--- config.mk ---
export PLATFORM = ihp-sg13g2
export DESIGN_NAME = mem_lsu
export DESIGN_NICKNAME = d
export VERILOG_FILES = /design/src/rtl/mem_lsu_pkg.sv /design/src/rtl/mem_lsu_align.sv /design/src/rtl/mem_lsu.sv
export SDC_FILE = /design/constraint.sdc
export NUM_CORES = 1
export LEC_CHECK = 0
export ABC_CLOCK_PERIOD_IN_PS = 2800
export BUFFER_PORTS_ARGS = -buffer_cell sg13g2_buf_2
export CAP_MARGIN = 20
export CELL_PAD_IN_SITES_DETAIL_PLACEMENT = 0
export CELL_PAD_IN_SITES_GLOBAL_PLACEMENT = 2
export CORE_UTILIZATION = 39
export CTS_BUF_LIST = sg13g2_buf_8
export CTS_CLUSTER_DIAMETER = 100
export CTS_CLUSTER_SIZE = 6
export DETAILED_ROUTE_END_ITERATION = 8
export HOLD_SLACK_MARGIN = 0.03
export PLACE_DENSITY = 0.84
export SLEW_MARGIN = 10
export SYNTH_ARGS = -nofsm -noshare
export SYNTH_HDL_FRONTEND = slang
export SYNTH_HIERARCHICAL = 1
export SYNTH_SLANG_ARGS = --single-unit
--- constraint.sdc ---
create_clock -name clk -period 2.8 [get_ports clk]
set_input_delay 0.28 -clock clk [delete_from_list [all_inputs] [get_ports clk]]
set_output_delay 0.28 -clock clk [all_outputs]
set_load 0.03 [all_outputs]
--- src/rtl/mem_lsu_pkg.sv ---
// +------------------------------------------------------------------+
// | mem_lsu_pkg                                                      |
// | Shared funct3 codes, FSM encodings and op legality for mem_lsu.  |
// | Revision: 1.0                                                    |
// +------------------------------------------------------------------+
`default_nettype none

package mem_lsu_pkg;

    localparam logic [2:0] c_LSU_B  = 3'b000;
    localparam logic [2:0] c_LSU_H  = 3'b001;
    localparam logic [2:0] c_LSU_W  = 3'b010;
    localparam logic [2:0] c_LSU_BU = 3'b100;
    localparam logic [2:0] c_LSU_HU = 3'b101;

    localparam logic [0:0] c_LSU_IDLE = 1'b0;
    localparam logic [0:0] c_LSU_BUS  = 1'b1;

    localparam int c_STRB_W = 4;

    // Unsigned variants only make sense for loads.
    function automatic logic op_illegal(input logic [2:0] op, input logic is_store);
        logic r;
        case (op)
            c_LSU_B, c_LSU_H, c_LSU_W: r = 1'b0;
            c_LSU_BU, c_LSU_HU:        r = is_store;
            default:                   r = 1'b1;
        endcase
        return r;
    endfunction

endpackage

`default_nettype wire

--- src/rtl/mem_lsu_align.sv ---
// +------------------------------------------------------------------+
// | mem_lsu_align                                                    |
// | Store lane replication/strobes, load extract/extend, misalign.   |
// | Revision: 1.0                                                    |
// +------------------------------------------------------------------+
`default_nettype none

module mem_lsu_align
    import mem_lsu_pkg::*;
#(
    parameter int DW = 32
) (
    input  logic [2:0]          i_op,
    input  logic [1:0]          i_offset,
    input  logic                i_is_store,
    input  logic [DW-1:0]       i_wdata,
    input  logic [DW-1:0]       i_rdata,
    output logic [DW-1:0]       o_st_data,
    output logic [c_STRB_W-1:0] o_st_strb,
    output logic [DW-1:0]       o_ld_data,
    output logic                o_misalign
);

    logic [DW-1:0] w_shifted;
    logic [7:0]    w_byte;
    logic [15:0]   w_half;

    assign w_shifted = i_rdata >> {i_offset, 3'b000};
    assign w_byte    = w_shifted[7:0];
    assign w_half    = i_offset[1] ? i_rdata[31:16] : i_rdata[15:0];

    always_comb begin
        o_st_data = i_wdata;
        o_st_strb = 4'b1111;
        case (i_op[1:0])
            2'b00: begin
                o_st_data = {4{i_wdata[7:0]}};
                o_st_strb = 4'b0001 << i_offset;
            end
            2'b01: begin
                o_st_data = {2{i_wdata[15:0]}};
                o_st_strb = 4'b0011 << {i_offset[1], 1'b0};
            end
            default: ;
        endcase
    end

    always_comb begin
        o_ld_data = i_rdata;
        case (i_op)
            c_LSU_B:  o_ld_data = {{24{w_byte[7]}}, w_byte};
            c_LSU_H:  o_ld_data = {{16{w_half[15]}}, w_half};
            c_LSU_BU: o_ld_data = {24'd0, w_byte};
            c_LSU_HU: o_ld_data = {16'd0, w_half};
            default:  ;
        endcase
    end

    assign o_misalign = op_illegal(i_op, i_is_store)
                      | ((i_op[1:0] == 2'b01) & i_offset[0])
                      | ((i_op[1:0] == 2'b10) & (|i_offset));

endmodule

`default_nettype wire

--- src/rtl/mem_lsu.sv ---
// +------------------------------------------------------------------+
// | mem_lsu                                                          |
// | Load/store stage: single-outstanding bus access and writeback.   |
// | Revision: 1.0                                                    |
// +------------------------------------------------------------------+
`default_nettype none

module mem_lsu
    import mem_lsu_pkg::*;
#(
    parameter int AW = 32,
    parameter int DW = 32
) (
    input  logic                clk,
    input  logic                rstn,
    input  logic                valid_i,
    input  logic                mem_rd,
    input  logic                mem_wr,
    input  logic [2:0]          mem_op,
    input  logic [AW-1:0]       addr_i,
    input  logic [DW-1:0]       wdata_i,
    input  logic [4:0]          rd_addr_i,
    input  logic                rd_we_i,
    output logic                bus_req,
    output logic                bus_we,
    output logic [AW-1:0]       bus_addr,
    output logic [c_STRB_W-1:0] bus_wstrb,
    output logic [DW-1:0]       bus_wdata,
    input  logic                bus_ack,
    input  logic [DW-1:0]       bus_rdata,
    input  logic                bus_err,
    output logic                hold,
    output logic                wb_valid,
    output logic                wb_we,
    output logic [4:0]          wb_rd,
    output logic [DW-1:0]       wb_data,
    output logic                exc_misalign,
    output logic                exc_bus
);

    logic [0:0]    r_state;
    logic [2:0]    r_op;
    logic [1:0]    r_off;
    logic [4:0]    r_rd;
    logic          r_load;

    // Instruction captured in the ack cycle, issued on the following cycle.
    logic          r_pend;
    logic          r_p_rd;
    logic          r_p_wr;
    logic [2:0]    r_p_op;
    logic [AW-1:0] r_p_addr;
    logic [DW-1:0] r_p_wdata;
    logic [4:0]    r_p_rd_addr;
    logic          r_p_rd_we;

    logic          w_busy;
    logic          w_valid;
    logic          w_mem_rd;
    logic          w_mem_wr;
    logic [2:0]    w_mem_op;
    logic [AW-1:0] w_addr;
    logic [DW-1:0] w_wdata;
    logic [4:0]    w_rd_addr;
    logic          w_rd_we;
    logic          w_mem;
    logic          w_load;
    logic          w_issue;
    logic [2:0]    w_al_op;
    logic [1:0]    w_al_off;
    logic [DW-1:0] w_st_data;
    logic [3:0]    w_st_strb;
    logic [DW-1:0] w_ld_data;
    logic          w_misalign;

    assign w_busy    = (r_state == c_LSU_BUS);
    assign w_valid   = r_pend | valid_i;
    assign w_mem_rd  = r_pend ? r_p_rd      : mem_rd;
    assign w_mem_wr  = r_pend ? r_p_wr      : mem_wr;
    assign w_mem_op  = r_pend ? r_p_op      : mem_op;
    assign w_addr    = r_pend ? r_p_addr    : addr_i;
    assign w_wdata   = r_pend ? r_p_wdata   : wdata_i;
    assign w_rd_addr = r_pend ? r_p_rd_addr : rd_addr_i;
    assign w_rd_we   = r_pend ? r_p_rd_we   : rd_we_i;

    assign w_mem  = w_mem_rd | w_mem_wr;
    assign w_load = w_mem_rd & ~w_mem_wr;

    assign w_al_op  = w_busy ? r_op  : w_mem_op;
    assign w_al_off = w_busy ? r_off : w_addr[1:0];

    mem_lsu_align #(
        .DW (DW)
    ) u_align (
        .i_op       (w_al_op),
        .i_offset   (w_al_off),
        .i_is_store (w_mem_wr),
        .i_wdata    (w_wdata),
        .i_rdata    (bus_rdata),
        .o_st_data  (w_st_data),
        .o_st_strb  (w_st_strb),
        .o_ld_data  (w_ld_data),
        .o_misalign (w_misalign)
    );

    assign w_issue = ~w_busy & w_valid & w_mem & ~w_misalign;

    // A pending instruction occupies the stage, so the live one must wait.
    assign hold = rstn & (w_busy ? ~bus_ack : (w_issue | r_pend));

    always_ff @(posedge clk or negedge rstn) begin
        if (!rstn) begin
            r_state      <= c_LSU_IDLE;
            r_op         <= 3'd0;
            r_off        <= 2'd0;
            r_rd         <= 5'd0;
            r_load       <= 1'b0;
            r_pend       <= 1'b0;
            r_p_rd       <= 1'b0;
            r_p_wr       <= 1'b0;
            r_p_op       <= 3'd0;
            r_p_addr     <= '0;
            r_p_wdata    <= '0;
            r_p_rd_addr  <= 5'd0;
            r_p_rd_we    <= 1'b0;
            bus_req      <= 1'b0;
            bus_we       <= 1'b0;
            bus_addr     <= '0;
            bus_wstrb    <= '0;
            bus_wdata    <= '0;
            wb_valid     <= 1'b0;
            wb_we        <= 1'b0;
            wb_rd        <= 5'd0;
            wb_data      <= '0;
            exc_misalign <= 1'b0;
            exc_bus      <= 1'b0;
        end else begin
            wb_valid     <= 1'b0;
            wb_we        <= 1'b0;
            exc_misalign <= 1'b0;
            exc_bus      <= 1'b0;
            case (r_state)
                c_LSU_IDLE: begin
                    r_pend <= 1'b0;
                    if (w_valid) begin
                        if (!w_mem) begin
                            wb_valid <= 1'b1;
                            wb_we    <= w_rd_we;
                            wb_rd    <= w_rd_addr;
                            wb_data  <= DW'(w_addr);
                        end else if (w_misalign) begin
                            wb_valid     <= 1'b1;
                            exc_misalign <= 1'b1;
                            wb_rd        <= w_rd_addr;
                            wb_data      <= DW'(w_addr);
                        end else begin
                            bus_req   <= 1'b1;
                            bus_we    <= w_mem_wr;
                            bus_addr  <= {w_addr[AW-1:2], 2'b00};
                            bus_wstrb <= w_mem_wr ? w_st_strb : 4'b0000;
                            bus_wdata <= w_mem_wr ? w_st_data : '0;
                            r_op      <= w_mem_op;
                            r_off     <= w_addr[1:0];
                            r_rd      <= w_rd_addr;
                            r_load    <= w_load;
                            r_state   <= c_LSU_BUS;
                        end
                    end
                end
                default: begin
                    if (bus_ack) begin
                        bus_req     <= 1'b0;
                        wb_valid    <= 1'b1;
                        wb_we       <= r_load & ~bus_err;
                        wb_rd       <= r_rd;
                        wb_data     <= r_load ? w_ld_data : '0;
                        exc_bus     <= bus_err;
                        r_state     <= c_LSU_IDLE;
                        r_pend      <= valid_i;
                        r_p_rd      <= mem_rd;
                        r_p_wr      <= mem_wr;
                        r_p_op      <= mem_op;
                        r_p_addr    <= addr_i;
                        r_p_wdata   <= wdata_i;
                        r_p_rd_addr <= rd_addr_i;
                        r_p_rd_we   <= rd_we_i;
                    end
                end
            endcase
        end
    end

endmodule

`default_nettype wire
==> impl_metrics.yaml, run 1 <==
clock_network:
  cts_buffers: 49
  ctsHoldBuffers: 0
  cts_resized: 0
  insertion_delay_ns: 0.32
  cts_tree: "built"
  cts_root_buffer: "buf_8"
  htree_levels: 5
  cts.path.max_buffers: 3
  cts_sinks: 197
  postCtsSetupBuffers: 0
  clk_pin_slew_ns: 0.03
worst_setup_path:
  worst_path_largest_cell_delay_ns: 0.24
  crit_top_cell: "buf_1"
  critPathMaxFanout: 8
  crit_slowest_cell: "mux2_1"
  start_kind: "flop"
  arrival_ns: 2.59
  critPathKind: "reg -> reg"
  crit_chain: "inv_1 > buf_1 > buf_1 > mux2_1 > nor3_1 > a22oi_1 > nor2_1 > buf_1 > nand2_2 > buf_1 > buf_1 > mux2_1"
  critPathRequiredTime_ns: 3.00
  worstSetupEndpointType: "flop"
power_and_ir_drop:
  leakage_uw: 1.71
  power.total_uw: 12200
  power.ir.vdd_worst_mv: 7.26
  power.density_mw_per_mm2: 561
detailed_routing:
  first_pass_iters: 4
  wirelength_um: 40800
  viasPerCell: 6.14
  wl_per_cell_um: 33.4
  remaining_drc_errors: 0
  vias: 7503
  drt-initial-drc-count: 262
  antenna_left: 0
die:
  die-area_mm2: 0.0640
  start_util_pct: 39.6
  die_w_um: 253
  core_area_mm2: 0.0468
  ios: 224
  die_y_um: 253
  num_tap_cells: 0
  rows: 57
sta:
  slew_headroom_pct: 81.5
  rsz0062_at_grt: "no"
  fmax_ghz: 0.419
  fin_worst_skew_ns: 0.0120
  hold_viol: 0
  fin_crit_sh_pct: 85.3
  setup_tns_ns: 0
  worst_pin_slew_ns: 0.464
  finalSetupViolations: 0
  drv_fanout: 1
  min_period_ns: 2.39
  slew_violations: 0
finish:
  drive_gt1_share_pct: 23.0
  area_delta_synth_final_pct: 17.6
  final_cell_mix: "mux2_1, buf_2, dfrbpq_1, buf_1, o21ai_1"
  fin_nets: 1331
  antennaDiodeCount: 0
  final_common_cell: "mux2_1"
grt:
  track_usage_pct: 8.34
  grt_max_degree: 17
  first_global_vias: 8242
  antenna_found_initial: 0
  grt_pass1_wl_um: 60600
  grt_overflow: 0
synthesis:
  ys_seq_area_share_pct: 52.1
  avgSynthCellArea_um2: 20.6
  syn_inst: 900
  ys_ff_latch: 197
  syn_area_mm2: 0.0185
  synth.distinct_cells: 26
  synth_ff_type: "dfrbpq_1"
  yosys_warnings: 4
outcome:
  violations: "fanout limit"
  status: "complete, but fails checks"
place:
  gp_congestion: 0.535
  portBuffers: 221
  place_hpwl_um: 33500
flow_run:
  max_cap_viol_count: 0
min_path:
  hp-class: "in -> reg"
-- registers in the layout, summed over array words and instances (netlist names), 2 cells and up --
register / count
r_p_addr: 32
r_rd: 5
r_off: 2
r_p_wdata: 32
r_p_rd_addr: 5
r_op: 3
r_p_op: 3
wb_data: 32
wb_rd: 5
bus_wdata: 32
bus_wstrb: 4
bus_addr: 30
-- logic make-up after synthesis --
logic type      Yosys count  share of synthesized area, %
compound gates          149                          8.00
buf+inv                  99                          5.27
flops                   197                          52.1
mux                     263                          25.8
other cells               1                        0.0392
simple gates            191                          8.86
-- worst paths after layout --
path                         startpoint            to  slack, ns  depth (start not counted)
hold reg to reg            bus_addr[11]  bus_addr[11]       0.28                          2
min in group asynchronous          rstn  bus_wstrb[3]       0.37                          2
max in group asynchronous          rstn  bus_wdata[2]       1.61                          5
setup reg to reg                r_state  bus_addr[27]       0.41                         12
setup / recovery                r_state  bus_addr[27]       0.41                         12
hold / removal                  bus_err       exc_bus       0.15                          2
-- worst max-delay path, delay by kind of cell (launching register included) --
| kind | cells | cell delay [ns] |
|---|---|---|
| AOI/OAI and AO/OA | 1 | 0.16 |
| DFF | 1 | 0.20 |
| muxes | 2 | 0.42 |
| and+or+nand+nor | 3 | 0.39 |
| buffers and inverters | 6 | 1.10 |
-- power breakdown --
part | internal (uW) | switching, uW | total [uW]
combinational | 1910 | 2080 | 3990
sequential | 5690 | 472 | 6160
clock | 1290 | 796 | 2080
total | 8890 | 3350 | 12200
-- cell usage after synthesis (2+ instances only) --
cell type / number / area (um^2)
nand2b_1: 3 / 27.2
a22oi_1: 21 / 228
buf_2: 32 / 290
o21ai_1: 59 / 535
nor3_1: 5 / 45.4
nand3b_1: 3 / 38.1
nor2_1: 21 / 152
a21o_1: 23 / 292
nand3_1: 14 / 127
and3_1: 2 / 25.4
mux2_1: 263 / 4770
a21oi_1: 44 / 399
dfrbpq_1: 197 / 9650
nand2_2: 3 / 32.7
inv_1: 16 / 87.1
buf_4: 6 / 87.1
buf_1: 35 / 254
and2_1: 56 / 508
nand2_1: 43 / 312
nor2b_1: 40 / 363
buf_8: 9 / 212
-- layout make-up --
cell class / count / area [um^2]
repair buffers: 350 / 2970
flip-flops and latches: 197 / 9650
multi-input cells: 603 / 7900
fillers: 2740 / 25000
clock inverters: 5 / 27.2
inverters: 16 / 87.1
clock buffers: 49 / 1160
tie cells: 2 / 14.5
-- per-stage QoR --
stage	util (%)	setup WS [ns]	instance area, um^2	hold WS (ns)	instances
2_1_floorplan	-	0.727	18500	0.262	901
3_3_place_gp	44.0	0.493	20600	0.273	1168
3_5_place_dp	44.0	0.368	20600	0.274	1168
4_1_cts	46.5	0.385	21800	0.128	1222
5_1_grt	46.5	0.162	21800	0.120	1222
6_report	46.5	0.412	21800	0.146	1222
-- metal layers --
layer / wire length, um / vias up / global-route usage [%]
Metal1: - / 3929 / -
Metal2: 21000 / 3486 / 19.6
Metal4: 473 / 3 / 0.0675
Metal5: 4 / - / 0
Metal3: 19300 / 85 / 14.2
Note: power is estimated with default switching activity, not from simulation.
==> run 2, diff against run 1 <==
Settings changed: CORE_ASPECT_RATIO from default to 1.5, SKIP_LAST_GASP from default to 1.
==> run 2 against run 1 <==
The run still ends with fanout limit unresolved. Clock-buffer cell count is the same. Flip-flop and latch count did not move. Worst setup slack barely moved. Via count fell by 0.41%. Core utilization down 0.27 points. Sequential power about the same. Wire length grew 1.4%. Clock power barely moved. Cell count down 0.41%. Combinational power about the same. Sequential share of layout area increased by 0.12 points. Critical endpoint is now bus_wdata[14].
==> impl_metrics.yaml, run 2 (same netlist as run 1, synthesis figures left out) <==
place:
  place_area_mm2: 0.0206
  place_inst: 1163
  portBuffers: 221
  place_hpwl_um: 33900
  gp_congestion: 0.533
die:
  die-area_mm2: 0.0643
  start_util_pct: 39.4
  rows: 70
  core_area_mm2: 0.0470
  die_y_um: 302
  num_tap_cells: 0
  die_w_um: 213
  ios: 224
sta:
  fin_crit_sh_pct: 85.3
  min_period_ns: 2.39
  fin_worst_skew_ns: 0.0103
  slew_headroom_pct: 79.2
  finalSetupViolations: 0
  rsz0062_at_grt: "no"
  worst_pin_slew_ns: 0.522
  fmax_ghz: 0.419
  hold_viol: 0
  setup_tns_ns: 0
  slew_violations: 0
  drv_fanout: 1
clock_network:
  htree_levels: 5
  cts_resized: 0
  cts_root_buffer: "buf_8"
  cts_buffers: 49
  clk_pin_slew_ns: 0.03
  cts_tree: "built"
  postCtsSetupBuffers: 0
  ctsHoldBuffers: 0
  cts.path.max_buffers: 3
  cts_sinks: 197
  insertion_delay_ns: 0.32
flow_run:
  max_cap_viol_count: 0
finish:
  post-route-util_pct: 46.3
  layout.cells.non_filler: 1217
  final_common_cell: "mux2_1"
  area_delta_synth_final_pct: 17.3
  final_area_mm2: 0.0217
  drive_gt1_share_pct: 22.8
  fin_nets: 1326
  final_cell_mix: "mux2_1, buf_2, dfrbpq_1, buf_1, o21ai_1"
  antennaDiodeCount: 0
worst_setup_path:
  crit_slowest_cell: "dfrbpq_1"
  startpoint: "r_pend"
  reg2reg_from: "r_pend"
  start_kind: "flop"
  reg2regPathDepth: 10
  crit_cells: 10
  cp_top_family: "simple AND/OR/NAND/NOR gates"
  worstSetupEndpointType: "flop"
  critPathRequiredTime_ns: 2.99
  critPathBufInv: 3
  r2r-end: "bus_wdata[14]"
  r2r_setup_slack_ns: 0.41
  arrival_ns: 2.58
  worst_path_largest_cell_delay_ns: 0.32
  critPathKind: "reg -> reg"
  crit_chain: "mux2_1 > mux2_1 > buf_1 > a22oi_1 > a22oi_1 > nor2_1 > nand2_2 > buf_2 > buf_1 > mux2_1"
  crit_top_cell: "mux2_1"
  critPathMaxFanout: 8
detailed_routing:
  vias: 7472
  viasPerCell: 6.14
  first_pass_iters: 4
  antenna_left: 0
  remaining_drc_errors: 0
  wirelength_um: 41300
  drt-initial-drc-count: 403
  wl_per_cell_um: 34.0
grt:
  grt_pass1_wl_um: 60900
  grtUsagemetal2_pct: 21.9
  busiest_layer: "Metal2"
  use_metal3_pct: 13.3
  antenna_found_initial: 0
  first_global_vias: 8198
  track_usage_pct: 8.57
  use_metal4_pct: 0
  grt_overflow: 0
  grt_max_degree: 17
min_path:
  min_to: "exc_bus"
  min_path_cells: 2
  hp-class: "in -> reg"
  hp-start: "bus_err"
power_and_ir_drop:
  leakage_uw: 1.72
  power.density_mw_per_mm2: 562
  power.ir.vdd_worst_mv: 9.69
outcome:
  status: "complete, but fails checks"
  violations: "fanout limit"
-- run 2: area by class of cell --
| type | count | area (um^2) |
|---|---|---|
| timing repair buffer | 345 | 2910 |
| sequential | 197 | 9650 |
| inverter | 16 | 87.1 |
| tie | 2 | 14.5 |
| clock inverter | 5 | 27.2 |
| multi-input combinational | 603 | 7900 |
| clock buffer | 49 | 1160 |
| fill | 2764 | 25300 |
-- run 2: through the flow --
stage / total power (uW) / setup WS (ns) / hold WS [ns]
floorplan: 9000 / 0.727 / 0.262
global placement: 10200 / 0.527 / 0.273
detailed placement: 10200 / 0.423 / 0.273
CTS: 12300 / 0.398 / 0.115
global route: 12800 / 0.223 / 0.101
finish: 12200 / 0.412 / 0.140
-- run 2: power breakdown --
group,internal (uW),switching (uW)
sequential,5690,451
combinational,1880,2120
clock,1290,784
-- run 2: metal layers --
metal   wire, um  up-vias
Metal1         -     3913
Metal2     22500     3476
Metal3     18200       81
Metal4       659        2
Metal5         2        -
-- run 2: how the worst max path moves through the flow --
stage	endpoint
6_report	bus_wdata[14]
5_1_grt	bus_wdata[19]
4_1_cts	bus_wdata[14]
3_5_place_dp	bus_wdata[14]
3_3_place_gp	bus_wdata[20]
2_1_floorplan	wb_data[0]
